### src/rtl/instr_encoder_loader.sv
// -----------------------------------------------------------------------------
// instr_encoder_loader
//   Turns symbolic instructions (control-op code plus operand fields) into
//   32-bit MIPS words and streams them into instruction memory through its
//   write port. A load session is opened with Start, accepts exactly Length
//   instructions, then drains the final write and pulses Done.
//
// Ports
//   Clk, Rst_n            clock (rising edge) / asynchronous active-low reset
//   Start                 open a session (only acted on while idle)
//   BaseAddr, Length      first IMem word address / instructions to accept
//   InValid, InReady      instruction handshake (see below)
//   OpSel                 control-op code, 0 = nop, 1..53 legal, 54..63 illegal
//   Rs, Rt, Rd, Shamt     register / shift-amount fields
//   Imm16, Target26       immediate / jump-target fields
//   IMemWrite/Addr/Data   registered IMem write port
//   Busy, Done, Error     session status (Error sticky until next Start)
//   DbgState              current FSM state for observation
//
// Handshake: an instruction is consumed on a rising edge where InValid and
//   InReady are both 1. InReady is 1 only while loading and does not depend on
//   InValid. The encoded word appears on the write port the cycle after the
//   accept; IMemAddr/IMemData hold their last values when no write is issued.
// -----------------------------------------------------------------------------
module instr_encoder_loader #(
  parameter int ADDR_W = 7,
  parameter int LEN_W  = 8
) (
  input  logic              Clk,
  input  logic              Rst_n,
  input  logic              Start,
  input  logic [ADDR_W-1:0] BaseAddr,
  input  logic [LEN_W-1:0]  Length,
  input  logic              InValid,
  output logic              InReady,
  input  logic [5:0]        OpSel,
  input  logic [4:0]        Rs,
  input  logic [4:0]        Rt,
  input  logic [4:0]        Rd,
  input  logic [4:0]        Shamt,
  input  logic [15:0]       Imm16,
  input  logic [25:0]       Target26,
  output logic              IMemWrite,
  output logic [ADDR_W-1:0] IMemAddr,
  output logic [31:0]       IMemData,
  output logic              Busy,
  output logic              Done,
  output logic              Error,
  output logic [1:0]        DbgState
);

  typedef enum logic [1:0] {ST_IDLE, ST_LOAD, ST_DRAIN, ST_DONE} state_t;

  localparam logic [1:0] FMT_R = 2'd0;
  localparam logic [1:0] FMT_I = 2'd1;
  localparam logic [1:0] FMT_J = 2'd2;

  state_t              state_q, state_d;
  logic [LEN_W-1:0]    rem_q, rem_d;
  logic [ADDR_W-1:0]   ptr_q, ptr_d;
  logic                err_q, err_d;
  logic                wr_q, wr_d;
  logic [ADDR_W-1:0]   addr_q, addr_d;
  logic [31:0]         data_q, data_d;
  logic                accept;

  // Encoder: start from the raw operand fields, then let each op override
  // the fields its encoding fixes. Shamt is only passed through for the
  // immediate shifts; everywhere else it is 0 or a fixed constant.
  logic [5:0]  e_op, e_fn;
  logic [4:0]  e_rs, e_rt, e_rd, e_sh;
  logic [1:0]  e_fmt;
  logic        enc_legal;
  logic [31:0] enc_word;

  always_comb begin
    e_op      = 6'd0;
    e_fn      = 6'd0;
    e_rs      = Rs;
    e_rt      = Rt;
    e_rd      = Rd;
    e_sh      = 5'd0;
    e_fmt     = FMT_R;
    enc_legal = 1'b1;
    case (OpSel)
      6'd0:  begin e_rs = 5'd0; e_rt = 5'd0; e_rd = 5'd0; end
      6'd1:  begin e_rs = 5'd0; e_sh = Shamt; end
      6'd3:  begin e_rs = 5'd1; e_sh = Shamt; e_fn = 6'd2; end
      6'd4:  begin e_rs = 5'd0; e_sh = Shamt; e_fn = 6'd2; end
      6'd6:  begin e_rs = 5'd0; e_sh = Shamt; e_fn = 6'd3; end
      6'd7:  e_fn = 6'd4;
      6'd9:  begin e_sh = 5'd1; e_fn = 6'd6; end
      6'd10: e_fn = 6'd6;
      6'd11: e_fn = 6'd7;
      6'd12: begin e_rt = 5'd0; e_rd = 5'd0; e_fn = 6'd8; end
      6'd13: e_fn = 6'd10;
      6'd14: e_fn = 6'd11;
      6'd15: begin e_rs = 5'd0; e_rt = 5'd0; e_fn = 6'd16; end
      6'd16: begin e_rt = 5'd0; e_rd = 5'd0; e_fn = 6'd17; end
      6'd17: begin e_rs = 5'd0; e_rt = 5'd0; e_fn = 6'd18; end
      6'd18: begin e_rt = 5'd0; e_rd = 5'd0; e_fn = 6'd19; end
      6'd19: begin e_rd = 5'd0; e_fn = 6'd24; end
      6'd20: begin e_rd = 5'd0; e_fn = 6'd25; end
      6'd21: e_fn = 6'd32;
      6'd24: e_fn = 6'd33;
      6'd25: e_fn = 6'd34;
      6'd26: e_fn = 6'd36;
      6'd27: e_fn = 6'd37;
      6'd28: e_fn = 6'd38;
      6'd29: e_fn = 6'd39;
      6'd30: e_fn = 6'd42;
      6'd31: e_fn = 6'd43;
      // SPECIAL2 group
      6'd2:  begin e_op = 6'd28; e_rd = 5'd0; e_fn = 6'd0; end
      6'd5:  begin e_op = 6'd28; e_fn = 6'd2; end
      6'd8:  begin e_op = 6'd28; e_rd = 5'd0; e_fn = 6'd4; end
      // SPECIAL3 BSHFL: sub-op lives in the shamt field
      6'd22: begin e_op = 6'd31; e_rs = 5'd0; e_sh = 5'd16; e_fn = 6'd32; end
      6'd23: begin e_op = 6'd31; e_rs = 5'd0; e_sh = 5'd24; e_fn = 6'd32; end
      // I-format
      6'd53: begin e_fmt = FMT_I; e_op = 6'd8;  end
      6'd32: begin e_fmt = FMT_I; e_op = 6'd9;  end
      6'd33: begin e_fmt = FMT_I; e_op = 6'd10; end
      6'd34: begin e_fmt = FMT_I; e_op = 6'd11; end
      6'd35: begin e_fmt = FMT_I; e_op = 6'd12; end
      6'd36: begin e_fmt = FMT_I; e_op = 6'd13; end
      6'd37: begin e_fmt = FMT_I; e_op = 6'd14; end
      6'd38: begin e_fmt = FMT_I; e_op = 6'd15; e_rs = 5'd0; end
      6'd49: begin e_fmt = FMT_I; e_op = 6'd4;  end
      6'd50: begin e_fmt = FMT_I; e_op = 6'd5;  end
      6'd51: begin e_fmt = FMT_I; e_op = 6'd6;  e_rt = 5'd0; end
      6'd52: begin e_fmt = FMT_I; e_op = 6'd7;  e_rt = 5'd0; end
      // REGIMM: branch condition selected by the rt field
      6'd47: begin e_fmt = FMT_I; e_op = 6'd1;  e_rt = 5'd1; end
      6'd48: begin e_fmt = FMT_I; e_op = 6'd1;  e_rt = 5'd0; end
      6'd41: begin e_fmt = FMT_I; e_op = 6'd32; end
      6'd42: begin e_fmt = FMT_I; e_op = 6'd33; end
      6'd43: begin e_fmt = FMT_I; e_op = 6'd35; end
      6'd44: begin e_fmt = FMT_I; e_op = 6'd40; end
      6'd45: begin e_fmt = FMT_I; e_op = 6'd41; end
      6'd46: begin e_fmt = FMT_I; e_op = 6'd43; end
      // J-format
      6'd39: begin e_fmt = FMT_J; e_op = 6'd2; end
      6'd40: begin e_fmt = FMT_J; e_op = 6'd3; end
      default: enc_legal = 1'b0;
    endcase

    case (e_fmt)
      FMT_I:   enc_word = {e_op, e_rs, e_rt, Imm16};
      FMT_J:   enc_word = {e_op, Target26};
      default: enc_word = {e_op, e_rs, e_rt, e_rd, e_sh, e_fn};
    endcase
  end

  // Session control
  always_comb begin
    state_d = state_q;
    rem_d   = rem_q;
    ptr_d   = ptr_q;
    err_d   = err_q;
    wr_d    = 1'b0;
    addr_d  = addr_q;
    data_d  = data_q;
    InReady = (state_q == ST_LOAD);
    accept  = InValid & InReady;

    case (state_q)
      ST_IDLE: begin
        if (Start) begin
          ptr_d   = BaseAddr;
          rem_d   = Length;
          err_d   = 1'b0;
          state_d = (Length == '0) ? ST_DONE : ST_LOAD;
        end
      end
      ST_LOAD: begin
        if (accept) begin
          rem_d = rem_q - LEN_W'(1);
          // Illegal ops still use up a slot, but leave memory and the
          // address pointer untouched.
          if (enc_legal) begin
            wr_d   = 1'b1;
            addr_d = ptr_q;
            data_d = enc_word;
            ptr_d  = ptr_q + ADDR_W'(1);
          end else begin
            err_d = 1'b1;
          end
          if (rem_q == LEN_W'(1)) state_d = ST_DRAIN;
        end
      end
      ST_DRAIN: state_d = ST_DONE;
      ST_DONE:  state_d = ST_IDLE;
      default:  state_d = ST_IDLE;
    endcase
  end

  always_ff @(posedge Clk or negedge Rst_n) begin
    if (!Rst_n) begin
      state_q <= ST_IDLE;
      rem_q   <= '0;
      ptr_q   <= '0;
      err_q   <= 1'b0;
      wr_q    <= 1'b0;
      addr_q  <= '0;
      data_q  <= '0;
    end else begin
      state_q <= state_d;
      rem_q   <= rem_d;
      ptr_q   <= ptr_d;
      err_q   <= err_d;
      wr_q    <= wr_d;
      addr_q  <= addr_d;
      data_q  <= data_d;
    end
  end

  assign IMemWrite = wr_q;
  assign IMemAddr  = addr_q;
  assign IMemData  = data_q;
  assign Busy      = (state_q != ST_IDLE);
  assign Done      = (state_q == ST_DONE);
  assign Error     = err_q;
  assign DbgState  = state_q;

endmodule
### config.mk
export PLATFORM = ihp-sg13g2
export DESIGN_NAME = instr_encoder_loader
export DESIGN_NICKNAME = d
export VERILOG_FILES = /design/src/rtl/instr_encoder_loader.sv
export SDC_FILE = /design/constraint.sdc
export NUM_CORES = 1
export LEC_CHECK = 0
export ABC_AREA = 1
export BUFFER_PORTS_ARGS = -buffer_cell sg13g2_buf_1
export CELL_PAD_IN_SITES_DETAIL_PLACEMENT = 1
export CELL_PAD_IN_SITES_GLOBAL_PLACEMENT = 1
export CORE_AREA = 18 18 175 178
export CTS_CLUSTER_SIZE = 6
export DETAILED_ROUTE_END_ITERATION = 7
export DIE_AREA = 0 0 193 196
export HOLD_SLACK_MARGIN = 0.02
export PLACE_DENSITY_LB_ADDON = 0.08
export SYNTH_ARGS = -nofsm -noshare
export SYNTH_HDL_FRONTEND = slang
export SYNTH_SLANG_ARGS = --single-unit
### constraint.sdc
create_clock -name Clk -period 1.5 [get_ports Clk]
set_input_delay 0.075 -clock Clk [delete_from_list [all_inputs] [get_ports Clk]]
set_output_delay 0.075 -clock Clk [all_outputs]
set_load 0.01 [all_outputs]
### ihp-sg13g2_excerpts/config.mk
# From ihp-sg13g2/config.mk (excerpt)
# A value set with ?= is a default, which the design's own settings replace.
export DONT_USE_CELLS += \
sg13g2_lgcp_1 \
sg13g2_sighold \
sg13g2_slgcp_1 \
sg13g2_dfrbp_2
export CORE_MARGIN ?= 17.5
export PLACE_DENSITY ?= 0.65
export MIN_ROUTING_LAYER    ?= Metal2
export MAX_ROUTING_LAYER    ?= Metal5
### ihp-sg13g2_excerpts/tech.lef
# From ihp-sg13g2/lef/sg13g2_tech.lef (excerpt)
LAYER Metal2
  TYPE ROUTING ;
  DIRECTION VERTICAL ;
  PITCH 0.48 ;
  WIDTH 0.20 ;
END Metal2
LAYER Metal3
  TYPE ROUTING ;
  DIRECTION HORIZONTAL ;
  PITCH 0.42 ;
  WIDTH 0.20 ;
END Metal3
LAYER Metal4
  TYPE ROUTING ;
  DIRECTION VERTICAL ;
  PITCH 0.48 ;
  WIDTH 0.20 ;
END Metal4
LAYER Metal5
  TYPE ROUTING ;
  DIRECTION HORIZONTAL ;
  PITCH 0.42 ;
  WIDTH 0.20 ;
END Metal5
# From ihp-sg13g2/lef/sg13g2_stdcell.lef (excerpt)
SITE CoreSite
  CLASS CORE ;
  SIZE 0.48 BY 3.78 ;
END CoreSite
### ihp-sg13g2_excerpts/setRC.tcl
# From ihp-sg13g2/setRC.tcl (excerpt)
# kohm/um and pF/um, for estimates until the routed wires are extracted.
set_layer_rc -layer Metal2 -resistance 2.53519E-03 -capacitance 1.69121E-04
set_layer_rc -layer Metal3 -resistance 1.54329E-03 -capacitance 1.82832E-04
set_layer_rc -layer Metal4 -resistance 6.31424E-04 -capacitance 1.66454E-04
set_layer_rc -layer Metal5 -resistance 6.84051E-04 -capacitance 8.57431E-05
set_wire_rc -signal -resistance 2.07259E-03 -capacitance 1.73072E-04
set_wire_rc -clock -resistance 2.48603E-03 -capacitance 1.44812E-04
### ihp-sg13g2_excerpts/cells.lib
/* Parts of the Liberty data used for synthesis and timing (excerpt, values as in the source).
   Cells: for some kinds of gate, the type with the most instances after synthesis (run 1). Some
   cells of the worst setup path after layout (run 1) are included. Delay tables are given for some
   arcs of that path, cut to the rows and columns near its slews and loads. Further tables are
   examples, with their first few index points only. Everything else is left out. */
/* ihp-sg13g2/lib/sg13g2_stdcell_typ_1p20V_25C.lib */
library (sg13g2_stdcell_typ_1p20V_25C) {
  delay_model : table_lookup;
  capacitive_load_unit (1,pf);
  leakage_power_unit : "1pW";
  time_unit : "1ns";
  voltage_unit : "1V";
  nom_temperature : 25;
  nom_voltage : 1.2;
  operating_conditions (sg13g2_stdcell_typ_1p20V_25C) {
    process : 1;
    temperature : 25;
    voltage : 1.2;
  }
  power_lut_template (POWER_7x7ds1) {
    variable_1 : input_transition_time;
    variable_2 : total_output_net_capacitance;
  }
  lu_table_template (TIMING_DELAY_7x7ds1) {
    variable_1 : input_net_transition;
    variable_2 : total_output_net_capacitance;
  }
  power_lut_template (passive_POWER_7x1ds1) {
    variable_1 : input_transition_time;
  }
  cell (sg13g2_a21oi_1) {
    area : 9.072;
    pin (Y) {
      direction : "output";
      function : "!((A1*A2)+B1)";
      timing () {
        related_pin : "A1";
        timing_sense : negative_unate;
        timing_type : combinational;
        cell_rise (TIMING_DELAY_7x7ds1) {
          index_1 ("0.0186, 0.0966");
          index_2 ("0.001, 0.0234, 0.039");
          values ( \
            "0.0469102, 0.178703, 0.268736", \
            "0.0726478, 0.211162, 0.301619" \
          );
        }
      }
    }
    pin (A1) {
      direction : "input";
      capacitance : 0.00301392;
    }
    pin (A2) {
      direction : "input";
      capacitance : 0.00304949;
    }
    pin (B1) {
      direction : "input";
      capacitance : 0.00287829;
    }
  }
  cell (sg13g2_dfrbpq_1) {
    area : 48.9888;
    cell_leakage_power : 510.516;
    pin (Q) {
      direction : "output";
      function : "IQ";
      timing () {
        related_pin : "CLK";
        timing_sense : non_unate;
        timing_type : rising_edge;
        cell_fall (TIMING_DELAY_7x7ds1) {
          index_1 ("0.0186, 0.0966, 0.174");
          index_2 ("0.001, 0.0234");
          values ( \
            "0.154285, 0.209118", \
            "0.191894, 0.246853", \
            "0.217177, 0.272107" \
          );
        }
      }
    }
    pin (CLK) {
      direction : "input";
      capacitance : 0.00276968;
      internal_power () {
        rise_power (passive_POWER_7x1ds1) {
          index_1 ("0.0186, 0.0966");
          values ( \
            "0.0110468, 0.0106605" \
          );
        }
      }
    }
    pin (D) {
      direction : "input";
      capacitance : 0.00141962;
    }
    pin (RESET_B) {
      direction : "input";
      capacitance : 0.00508666;
    }
    ff (IQ,IQN) {
      clear : "RESET_B'";
      clocked_on : "CLK";
      next_state : "D";
    }
  }
  cell (sg13g2_inv_1) {
    area : 5.4432;
    cell_leakage_power : 63.0032;
    pin (Y) {
      direction : "output";
      function : "!(A)";
      timing () {
        related_pin : "A";
        timing_sense : negative_unate;
        timing_type : combinational;
        cell_rise (TIMING_DELAY_7x7ds1) {
          index_1 ("0.0186, 0.0966");
          index_2 ("0.001, 0.0234, 0.039");
          values ( \
            "0.0205647, 0.0848969, 0.128137", \
            "0.0398334, 0.127379, 0.172342" \
          );
        }
      }
    }
    pin (A) {
      direction : "input";
      capacitance : 0.00286745;
    }
  }
  cell (sg13g2_nand2_1) {
    area : 7.2576;
    cell_leakage_power : 81.2456;
    pin (Y) {
      direction : "output";
      function : "!(A*B)";
      timing () {
        related_pin : "B";
        timing_sense : negative_unate;
        timing_type : combinational;
        cell_rise (TIMING_DELAY_7x7ds1) {
          index_1 ("0.0186, 0.0966");
          index_2 ("0.039, 0.0648");
          values ( \
            "0.133536, 0.204924", \
            "0.178013, 0.249646" \
          );
        }
      }
      internal_power () {
        related_pin : "B";
        rise_power (POWER_7x7ds1) {
          index_1 ("0.0186, 0.0966");
          index_2 ("0.001, 0.0234, 0.039");
          values ( \
            "0.00191815, 0.00206323, 0.00203896", \
            "0.00176814, 0.00192937, 0.00193448" \
          );
        }
      }
    }
    pin (A) {
      direction : "input";
      capacitance : 0.00288593;
    }
    pin (B) {
      direction : "input";
      capacitance : 0.00297812;
    }
  }
  cell (sg13g2_nor2_1) {
    area : 7.2576;
    cell_leakage_power : 82.9235;
    pin (Y) {
      direction : "output";
      function : "!(A+B)";
      timing () {
        related_pin : "B";
        timing_sense : negative_unate;
        timing_type : combinational;
        cell_rise (TIMING_DELAY_7x7ds1) {
          index_1 ("0.0966, 0.174");
          index_2 ("0.001, 0.0234, 0.039");
          values ( \
            "0.0583183, 0.203188, 0.293381", \
            "0.0706742, 0.236449, 0.327929" \
          );
        }
      }
    }
    pin (A) {
      direction : "input";
      capacitance : 0.00304068;
    }
    pin (B) {
      direction : "input";
      capacitance : 0.00291906;
    }
  }
  cell (sg13g2_o21ai_1) {
    area : 9.072;
    cell_leakage_power : 126.64;
    pin (Y) {
      direction : "output";
      function : "!((A1+A2)*B1)";
    }
    pin (A1) {
      direction : "input";
      capacitance : 0.00337155;
    }
    pin (A2) {
      direction : "input";
      capacitance : 0.0033406;
    }
    pin (B1) {
      direction : "input";
      capacitance : 0.00320963;
    }
  }
}
Yosys cells after proc, flatten, opt, wreduce, memory -nomap -nowiden:

Index checks and enable logic that the tools add are counted.

* register bits after elaboration: 58
* output and inout port bits: 46
* memories: 0
* bits in read-only memories: 0
* bits in latches: 0
* memory bits (writable): 0

* shifts and indexed selects: 0
* bitwise operators: 1
* add/sub/neg operators: 2
* $mul: 0
* div/mod/pow operators: 0
* reductions and logical operators: 24
* equality and inequality tests: 64
* muxes and demuxes: 28
* magnitude comparators: 0

Operators by type and width (count)
* $pmux W6 S23: 2
* $eq A6 B6 Y1 const B: 22
* $eq A6 B5 Y1 const B: 16
* $reduce_or A54 Y1: 1
* $pmux W26 S2: 1
* $eq A6 B4 Y1 const B: 8
* $eq A6 B3 Y1 const B: 4
* $mux W7: 3
* $pmux W5 S2: 2
* $pmux W5 S4: 1
* $reduce_or A20 Y1: 1
* $reduce_or A9 Y1: 2
* $mux W8: 2
* $pmux W8 S2: 1
* $pmux W7 S2: 1
* $eq A6 B2 Y1 const B: 2
* $reduce_or A2 Y1: 5
* $reduce_and A3 Y1: 3
* $reduce_or A3 Y1: 3
* $eq A8 B1 Y1 const B: 1
* $logic_not A8 Y1: 1
* $mux W2: 4
* $pmux W2 S4: 1
* $reduce_and A4 Y1: 2
* other kinds (17): 30

Logic depth before layout (Yosys ltp):

Gate-level depths: netlist (run 1).

* depth in word-level cells: 6
* gate-level depth with buffers: 17
* depth with buffers taken out: 14

Worst setup path before layout (run 1):

Ideal clock, no wire load.

* path kind: register to register
* start point: register state_q[0] (netlist: DbgState[0])
* end point: register rem_q[3]
* period minus slack after synthesis: 1278 ps
* cell stages (with the launch flop): 14
* arrival: 1150 ps
* setup time: 128 ps
* data required time: 1372 ps
* slack: 222 ps
* cells stage by stage: dfrbpq_1 inv_1 nor2_1 buf_2 inv_1 nor2_1 inv_1 nand2_1 buf_2 o21ai_1 a21o_1 o21ai_1 o21ai_1 o21ai_1

* word-level cells in the longest chain between the ends: 4
* elaborated cells on any way between the ends: 8
* those cells by class: 3 x eq/ne; 1 x mux; 1 x bitwise; 3 x reduce/logical

RTL lines
* start, declared: RTL line 58 `state_t state_q, state_d;`
* start signal, assigned: RTL line 208 `state_q <= state_d;`
* $eq A2 B1 Y1: RTL line 164, 167
* $and A1 B1 Y1: RTL line 165 `accept = InValid & InReady;`
* $ne A2 B1 Y1 (no line)
* $reduce_and A3 Y1 (no line)
* end signal, assigned: RTL line 209 `rem_q <= rem_d;`
* end, declared: RTL line 59 `logic [LEN_W-1:0] rem_q, rem_d;`

Parallel ways exist; a longest one is shown, timed or not.
A chain may end at the register's enable or synchronous reset.

Final worst setup path (run 1):

* start point: register state_q[0] (netlist: DbgState[0])
* end point: register err_q (netlist: Error)

* word-level cells in the longest chain between the ends: 4
* elaborated cells on any way between the ends: 9
* those cells by class: 4 x eq/ne; 1 x mux; 1 x bitwise; 3 x reduce/logical

RTL lines
* $eq A2 B1 Y1: RTL line 164, 167
* $and A1 B1 Y1: RTL line 165
* $ne A2 B1 Y1 (no line)
* $reduce_and A4 Y1 (no line)
* end signal, assigned: RTL line 211 `err_q <= err_d;`
* end, declared: RTL line 61 `logic err_q, err_d;`

Parallel ways exist; a longest one is shown, timed or not.

Use of the excerpt's cells after synthesis (run 1):

Instances and area
* nand2_1: count 158, area 1146.7 um^2
* dfrbpq_1: count 58, area 2841.4 um^2
* o21ai_1: count 56, area 508.0 um^2
* inv_1: count 52, area 283.0 um^2
* nor2_1: count 36, area 261.3 um^2
* a21oi_1: count 22, area 199.6 um^2
* types not in the excerpt (24): count 183, area 2033.6 um^2
* total: count 565, area 7273.6 um^2

Slew, load and delay along the final worst setup path (run 1):

Loads are pin plus wire capacitance. Wire resistance can move a delay away from a plain table lookup.

* path kind: register to register
* clock arrival at the launching flip-flop: 0.2900 ns

Arc by arc
* dfrbpq_1: timing arc CLK -> Q, edge in and out rise -> fall, input wire delay 0.0000 ns, input transition 0.0266 ns, output load 0.0067 pF, arc delay 0.1720 ns
* inv_1: timing arc A -> Y, edge in and out fall -> rise, input wire delay 0.0000 ns, input transition 0.0297 ns, output load 0.0209 pF, arc delay 0.0833 ns
* nand2b_1: timing arc B -> Y, edge in and out rise -> fall, input wire delay 0.0003 ns, input transition 0.0919 ns, output load 0.0169 pF, arc delay 0.1348 ns
* nor2_1: timing arc B -> Y, edge in and out fall -> rise, input wire delay 0.0002 ns, input transition 0.1129 ns, output load 0.0133 pF, arc delay 0.1428 ns
* inv_1: timing arc A -> Y, edge in and out rise -> fall, input wire delay 0.0002 ns, input transition 0.1351 ns, output load 0.0070 pF, arc delay 0.0692 ns
* nand2_1: timing arc B -> Y, edge in and out fall -> rise, input wire delay 0.0001 ns, input transition 0.0475 ns, output load 0.0393 pF, arc delay 0.1503 ns
* buf_1: timing arc A -> X, edge in and out rise -> rise, input wire delay 0.0002 ns, input transition 0.1688 ns, output load 0.0353 pF, arc delay 0.2021 ns
* nand3_1: timing arc C -> Y, edge in and out rise -> fall, input wire delay 0.0002 ns, input transition 0.1497 ns, output load 0.0041 pF, arc delay 0.1151 ns
* a21oi_1: timing arc A1 -> Y, edge in and out fall -> rise, input wire delay 0.0000 ns, input transition 0.0667 ns, output load 0.0026 pF, arc delay 0.0723 ns

* arrival: 1.4332 ns
* data required time: 1.6669 ns
* slack: 0.2337 ns

==> results of run 1 <==
[metal layers]
metal,global-route usage (%),vias up,part of all wire (%)
Metal2,17.9,2074,50
Metal4,0.115,0,1.2
Metal5,0,-,0
Metal1,-,2353,-
Metal3,13.3,43,48
[stage by stage]
stage	util [%]	cells	worst slack (ns)	area, um2	total power, mW
6_report	38.7	800	0.234	9620	7.60
5_1_grt	38.7	800	0.0667	9620	8.07
4_1_cts	38.7	800	0.235	9620	7.71
3_5_place_dp	34.7	764	-0.0731	8620	5.45
3_3_place_gp	34.7	764	-0.0463	8620	5.42
2_1_floorplan	-	565	0.222	7270	4.61
[cell usage after synthesis, types with 5 or more instances]
master    instances
a22oi_1          10
nor2_1           36
buf_8            10
buf_1             6
nor3_1           14
nor2_2           10
a21oi_1          22
dfrbpq_1         58
o21ai_1          56
nand3_1          54
buf_4             5
nor4_1            8
nand2_2          16
buf_2             6
nand2_1         158
inv_1            52
nor2b_1          18
[critical path, cell delays in order, from the launching register on]
cell      delay (ns)
dfrbpq_1        0.17
inv_1           0.08
nand2b_1        0.13
nor2_1          0.14
inv_1           0.07
nand2_1         0.15
buf_1           0.20
nand3_1         0.12
a21oi_1         0.07
[area by class of cell]
type	instances	area [um2]
Fill cell	1922	15200
Multi-Input combinational cell	422	3610
Sequential cell	58	2840
Timing Repair Buffer	241	2060
Clock buffer	17	749
Inverter	56	327
Clock inverter	6	32.7
[cell families after synthesis]
family                 after synthesis
AND/OR/NAND/NOR                    326
AO/OA/AOI/OAI                       92
buffers and inverters               85
flip-flops                          58
XOR/XNOR                             4
[placed cells by master, fill, tap and decap left out]
cell type,count
a21o_1,2
a21oi_1,22
a221oi_1,2
a22oi_1,10
and2_1,2
buf_1,205
buf_16,17
buf_2,11
buf_4,5
buf_8,7
dfrbpq_1,58
dlygate4sd3_1,13
inv_1,58
inv_2,2
inv_4,1
inv_8,1
nand2_1,158
nand2_2,16
nand2b_1,4
nand3_1,54
nand3b_1,1
nand4_1,3
nor2_1,36
nor2_2,10
nor2b_1,18
nor2b_2,1
nor3_1,14
nor4_1,8
o21ai_1,56
or2_1,1
xnor2_1,4
[registers in the layout (all words and copies together) (netlist names)]
| signal | count |
|---|---|
| IMemData | 32 |
| rem_q | 8 |
| IMemAddr | 7 |
| ptr_q | 7 |
| DbgState | 2 |
| Error | 1 |
| IMemWrite | 1 |
[power by group]
part	switching, mW	internal (mW)
Sequential	0.280	3.06
Combinational	1.23	0.823
Clock	0.604	1.60
Total	2.11	5.49
[worst max path at each step]
stage,to,slack [ns],depth (start not counted)
3_5_place_dp,IMemData[12],-0.07,14
2_1_floorplan,rem_q[3],0.22,13
4_1_cts,Error,0.24,8
3_3_place_gp,IMemData[10],-0.05,15
5_1_grt,IMemData[5],0.07,15
6_report,Error,0.23,8
==> results_dict.tcl, run 1 <==
set metrics [dict create \
    status "complete, but fails checks" \
    violations "max-fanout violations" \
    clock_latency_ns 0.29 \
    hpwl_um 18100 \
    p_leak_nw 923 \
    firstDrtPassIters 4 \
    synth_compound_area_share_pct 12.0 \
    r2r_start "DbgState[0]" \
    layout.nets 883 \
    numPortBuffers 132 \
    netlist_area_um2 7270 \
    ys_warn_count 1 \
    crit_start "DbgState[0]" \
    vias_per_cell 5.59 \
    ir_worst_vdd_v 0.0160 \
    synth_top_cell_by_area "dfrbpq_1" \
    hold_ws_ns 0.0331 \
    yosys_register_bits 58 \
    min-delay-start "Length[3]" \
    antenna_cells 0 \
    wl_per_cell_um 26.9 \
    drive_gt1_share_pct 8.88 \
    grt_pass1_wl_um 33200 \
    cts.sinks 58 \
    syn_area_per_cell_um2 12.9 \
    tightest_slew_ns 0.259 \
    synth_area_leaders "dfrbpq_1 (39%), nand2_1 (16%), o21ai_1 (7.0%), nand3_1 (6.7%), inv_1 (3.9%)" \
    worstRegToRegCells 8 \
    synth_ff_type "dfrbpq_1" \
    fanout_violations 1 \
    syn_inst 565 \
    synth_comb_area_leader "simple AND/OR/NAND/NOR gates" \
    cts_hold_buf 13 \
    drc 0 \
    synth-simple-area-share_pct 36.8 \
    cts_max_path_buffers 2 \
    worst_ep_required_time_ns 1.67 \
    grt_setup_unrepaired "false" \
    n_tap_cell 0 \
    worstHoldEndpoint "rem_q[3]" \
    drt_wl_total_um 21500 \
    fmax_mhz 790 \
    clk_pin_slew_ns 0.03 \
    slew_headroom_pct 89.7 \
    numCtsBuffers 17 \
    final_hold_viol_count 0 \
    num_vias 4470 \
    endpoint_kind "register" \
    syn_to_final_growth_pct 32.2 \
    cp-start-kind "register" \
    grt_usage_pct 7.73 \
    cts-resized-gates 0 \
    cp_max_fo 8 \
    gp_congestion 0.501 \
    wl_metal2_um 10800 \
    io_pins 133 \
    pwr_density_cell_nw_per_um2 791 \
    initial_core_util_pct 29.3 \
    post-cts-setup-buffers 0 \
    grt_pass1_vias 4959 \
    worstHoldPathCells 3 \
    antenna_found_initial 0 \
    hp-class "in2reg" \
    synthMuxAreaShare_pct 0 \
    syn-num-nets 652 \
    core_area_um2 24800 \
    grt_max_degree 17 \
    r2r_end "Error" \
    die_x_um 193 \
    slew_viol_final 0 \
    finalCriticalPeriod_ns 1.27 \
    ys_seq_area_share_pct 39.1 \
    gr-total-overflow 0 \
    die-area_um2 37800 \
    min_period_over_period_pct 84.4 \
    rows 42 \
    die-height_um 196 \
    root_buffer "buf_8" \
    fin_skew_ns 0.00391 \
    wl_metal3_um 10400 \
    setup_viol 0 \
    synth_cell_types 30 \
    cap_violations 0 \
    ant_nets 0 \
    cts_tree "done" \
    arrival_ns 1.43 \
    worstSetupPathType "reg2reg" \
    finalSetupTns_ns 0 \
    r2r_setup_slack_ns 0.23 \
    synth_top_area_share_pct 39.1 \
    cts_htree_levels 4 \
    synth_xor_area_share_pct 0.798 \
    metal4_length_um 250 \
    drt-initial-drc-count 192 \
]
(Power assumes the default switching activity.)
==> inputs of run 2 (changes only) <==
==> constraint.sdc (replaced) <==
create_clock -name Clk -period 1.29 [get_ports Clk]
set_input_delay 0.0645 -clock Clk [delete_from_list [all_inputs] [get_ports Clk]]
set_output_delay 0.0645 -clock Clk [all_outputs]
set_load 0.01 [all_outputs]
==> results_dict.tcl, run 2 (same netlist as run 1, synthesis figures left out) <==
set metrics [dict create \
    clock_latency_ns 0.30 \
    cts_tree "done" \
    pwr_density_cell_nw_per_um2 877 \
    cp-start-kind "register" \
    r2r_start "rem_q[1]" \
    drive_gt1_share_pct 11.3 \
    core_area_um2 24800 \
    die_x_um 193 \
    placed_cell_area_um2 9140 \
    initial_core_util_pct 29.3 \
    clk_pin_slew_ns 0.03 \
    cap_violations 0 \
    cts.sinks 58 \
    cts_max_path_buffers 2 \
    firstDrtPassIters 5 \
    ir_worst_vdd_v 0.0258 \
    p_leak_nw 889 \
    regArea_um2 2840 \
    violations "max-fanout violations" \
    drt-initial-drc-count 215 \
    crit_start "rem_q[1]" \
    root_buffer "buf_8" \
    io_pins 133 \
    wl_per_cell_um 25.4 \
    rows 42 \
    tightest_slew_ns 0.253 \
    fin_area_um2 10300 \
    fin_skew_ns 0.0126 \
    grt_pass1_vias 5128 \
    n_tap_cell 0 \
    antenna_found_initial 0 \
    cp_max_fo 4 \
    drc 0 \
    endpoint_kind "register" \
    hpwl_um 18600 \
    status "complete, but fails checks" \
    num_vias 4565 \
    multi_input_area_um2 3630 \
    cts_htree_levels 4 \
    vias_per_cell 5.28 \
    finalCriticalPeriod_ns 1.18 \
    antenna_cells 0 \
    final_common_cell "buf_1" \
    syn_to_final_growth_pct 41.4 \
    power.total_mw 9.01 \
    numPortBuffers 132 \
    min_period_over_period_pct 91.1 \
    arrival_ns 1.34 \
    fanout_violations 1 \
    slew_headroom_pct 89.9 \
    gr-total-overflow 0 \
    die-height_um 196 \
    worstSetupPathType "reg2reg" \
    hp-class "in2reg" \
    grt_max_degree 17 \
    grt_usage_pct 7.85 \
    layout.nets 948 \
    setup_viol 0 \
    fill_cells 1915 \
    die-area_um2 37800 \
    final_cell_mix "buf_1 (250), nand2_1 (156), dfrbpq_1 (58), inv_1 (56), o21ai_1 (56)" \
    slew_viol_final 0 \
    grt_pass1_wl_um 33900 \
    gp_congestion 0.502 \
    ant_nets 0 \
    numCtsBuffers 17 \
    drt_wl_total_um 22000 \
    largest_register_ffs 32 \
    fmax_mhz 851 \
    worst_ep_required_time_ns 1.45 \
    final_hold_viol_count 0 \
    min-delay-start "Length[4]" \
]
[run 2: changes by cell type in the layout (fill, tap and decap cells not counted), sizes merged]
cell,change
buf,+63
dlygate4sd3,+2
[run 2: report_power, final]
| group | switching [mW] | internal [mW] |
|---|---|---|
| clock network | 0.703 | 1.87 |
| logic | 1.48 | 1.08 |
| registers | 0.316 | 3.56 |
| total | 2.50 | 6.51 |
[run 2: path summary, 6_finish.rpt]
kind	cells after the start	slack, ns	endpoint
worst max-delay path	7	0.11	rem_q[7]
worst min-delay path	4	0.04	DbgState[1]
worst max register to register	7	0.11	rem_q[7]
worst min register to register	2	0.29	IMemAddr[3]
max in group asynchronous	2	0.85	IMemData[9]
min in group asynchronous	1	0.13	rem_q[5]
[run 2: metal layers]
metal / wire length, um / global-route usage (%) / vias up
Metal1: - / - / 2489
Metal2: 11400 / 18.3 / 2050
Metal3: 10500 / 13.6 / 24
Metal4: 126 / 0 / 2
Metal5: 0 / 0 / -
[run 2: repair_timing]
action	CTS	global route
setup endpoints to repair	0	45
hold endpoints to repair	13	2
setup buffers	0	6
hold buffers	13	2
gates resized for setup	0	16
[run 2: stage by stage]
stage | setup slack, ns | instances | setup TNS [ns] | utilization [%] | hold WS, ns
5_1_grt | -0.00591 | 865 | -0.0134 | 41.4 | 0.0203
6_report | 0.115 | 865 | 0 | 41.4 | 0.0386
4_1_cts | 0.0339 | 857 | 0 | 40.8 | 0.0208
3_5_place_dp | -0.275 | 821 | -10.65 | 36.8 | 0.282
2_1_floorplan | 0.0118 | 565 | 0 | - | 0.162
3_3_place_gp | -0.268 | 821 | -10.19 | 36.8 | 0.278
[run 2: layout make-up]
class	instances	area share, %
clock buffers	17	7.29
clock inverters	6	0.318
multi-input cells	422	35.3
flip-flops and latches	58	27.6
repair buffers	306	26.2
inverters	56	3.21
[run 2: critical path: stages (launching register included)]
cell	delay, ns
dfrbpq_1	0.20
nor3_1	0.17
nand2_1	0.10
nor2_1	0.16
inv_1	0.07
o21ai_1	0.14
nand2_1	0.11
a22oi_1	0.11
==> inputs of run 3 (changes only) <==
==> constraint.sdc (replaced) <==
create_clock -name Clk -period 1.3 [get_ports Clk]
set_input_delay 0.065 -clock Clk [delete_from_list [all_inputs] [get_ports Clk]]
set_output_delay 0.065 -clock Clk [all_outputs]
set_load 0.01 [all_outputs]
==> results_dict.tcl, run 3 (same netlist as run 1, synthesis figures left out) <==
set metrics [dict create \
    drt-initial-drc-count 197 \
    n_tap_cell 0 \
    cp-start-kind "input pin" \
    cts_htree_levels 4 \
    tightest_slew_ns 0.256 \
    fin_skew_ns 0.00545 \
    status "complete, but fails checks" \
    grt_usage_pct 7.88 \
    root_buffer "buf_8" \
    finalSetupTns_ns 0 \
    syn_to_final_growth_pct 41.1 \
    clk_pin_slew_ns 0.03 \
    grt_setup_unrepaired "true" \
    worst_ep_required_time_ns 1.47 \
    regArea_um2 2840 \
    hold_ws_ns 0.0389 \
    violations "max-fanout violations" \
    core_area_um2 24800 \
    wl_per_cell_um 25.6 \
    pwr_density_cell_nw_per_um2 871 \
    fanout_violations 1 \
    cts.sinks 58 \
    ir_worst_vdd_v 0.0172 \
    layout.nets 949 \
    grt_pass1_vias 5165 \
    hp-class "in2reg" \
    worstHoldPathCells 4 \
    numCtsBuffers 17 \
    final_common_cell "buf_1" \
    endpoint_kind "register" \
    final_cell_mix "buf_1 (256), nand2_1 (157), dfrbpq_1 (58), inv_1 (57), o21ai_1 (56)" \
    slew_viol_final 0 \
    die-height_um 196 \
    r2r_setup_slack_ns 0.15 \
    gp_congestion 0.505 \
    rows 42 \
    die_x_um 193 \
    worstSetupPathType "in2reg" \
    initial_core_util_pct 29.3 \
    arrival_ns 1.37 \
    antenna_cells 0 \
    gr-total-overflow 0 \
    fmax_mhz 838 \
    worstRegToRegCells 8 \
    hpwl_um 18700 \
    drive_gt1_share_pct 10.9 \
    antenna_found_initial 0 \
    drc 0 \
    min-delay-start "Length[4]" \
    finalCriticalPeriod_ns 1.19 \
    worstHoldEndpoint "DbgState[1]" \
    grt_max_degree 17 \
    path_cells "buf_1, buf_1, nor2_2, inv_2, nand2_1, nand2_2, nor3_1, nand2_1, nor2_2, nand2_2, nand2_2, buf_4, buf_4, nand3_1, nand2_1" \
    r2r_start "ptr_q[0]" \
    ant_nets 0 \
    p_leak_nw 889 \
    firstDrtPassIters 4 \
    setup_viol 0 \
    r2r_end "ptr_q[6]" \
    io_pins 133 \
    cp_slowest_cell "nor2_2" \
    vias_per_cell 5.32 \
    multi_input_area_um2 3650 \
    fill_cells 1921 \
    grt_pass1_wl_um 34000 \
    drt_wl_total_um 22200 \
    numPortBuffers 132 \
    cap_violations 0 \
    die-area_um2 37800 \
    cts_tree "done" \
    min_period_over_period_pct 91.8 \
    cts_max_path_buffers 2 \
    slowest_delay_ns 0.21 \
    largest_register_ffs 32 \
    final_hold_viol_count 0 \
    num_vias 4608 \
    clock_latency_ns 0.29 \
    cp_max_fo 8 \
    slew_headroom_pct 89.8 \
]
run 3: cell count changes in the layout (fill, tap and decap cells not counted), moves of 2 or more:
cell	previous run	this run
nor3_1	14	12
buf_1	250	256
nor3_2	0	2
buf_2	20	18
buf_8	14	12
run 3: worst max-delay path: cells and delay by family:
kind	cells	cell delay, ns
buffers and inverters	5	0.48
AND/OR/NAND/NOR	10	0.81
run 3: repair_timing:
action                                 4_1_cts  5_1_grt
setup buffers                                0        8
resized for setup                            0       15
endpoints found under the hold margin       14        1
hold buffers                                14        1
setup endpoints to repair                    0       40
run 3: where the power goes:
group | switching, mW | internal [mW]
Clock | 0.698 | 1.85
Sequential | 0.322 | 3.54
Combinational | 1.47 | 1.05
run 3: area by class of cell:
class	count	area share, %
clock buffers	17	7.30
flip-flops and latches	58	27.7
clock inverters	6	0.318
inverters	56	3.20
repair buffers	307	25.9
multi-input cells	422	35.6
run 3: metrics by stage:
stage | setup WS [ns] | total power, mW | cells | cell area (um2) | util (%)
final | 0.106 | 8.93 | 866 | 10300 | 41.3
after global routing | -0.0138 | 9.47 | 866 | 10300 | 41.3
after CTS | 0.0162 | 9.02 | 857 | 10100 | 40.8
after detailed placement | -0.234 | 6.40 | 820 | 9120 | 36.7
after global placement | -0.193 | 6.33 | 820 | 9120 | 36.7
after floorplan | 0.0218 | 5.32 | 565 | 7270 | -
run 3: metal layers:
layer | vias up | routed length (um) | global-route usage, % | part of all wire, %
Metal4 | 0 | 186 | 0.127 | 0.84
Metal2 | 2093 | 11400 | 17.9 | 51
Metal5 | - | 0 | 0 | 0
Metal1 | 2491 | - | - | -
Metal3 | 24 | 10600 | 13.8 | 48
run 3: worst max path at each step:
stage / startpoint / end / slack (ns)
CTS: DbgState[0] / rem_q[3] / 0.02
floorplan: DbgState[0] / rem_q[3] / 0.02
global route: OpSel[1] / ptr_q[4] / -0.01
global placement: OpSel[3] / IMemData[7] / -0.19
finish: OpSel[1] / ptr_q[4] / 0.11
detailed placement: OpSel[1] / ptr_q[4] / -0.23
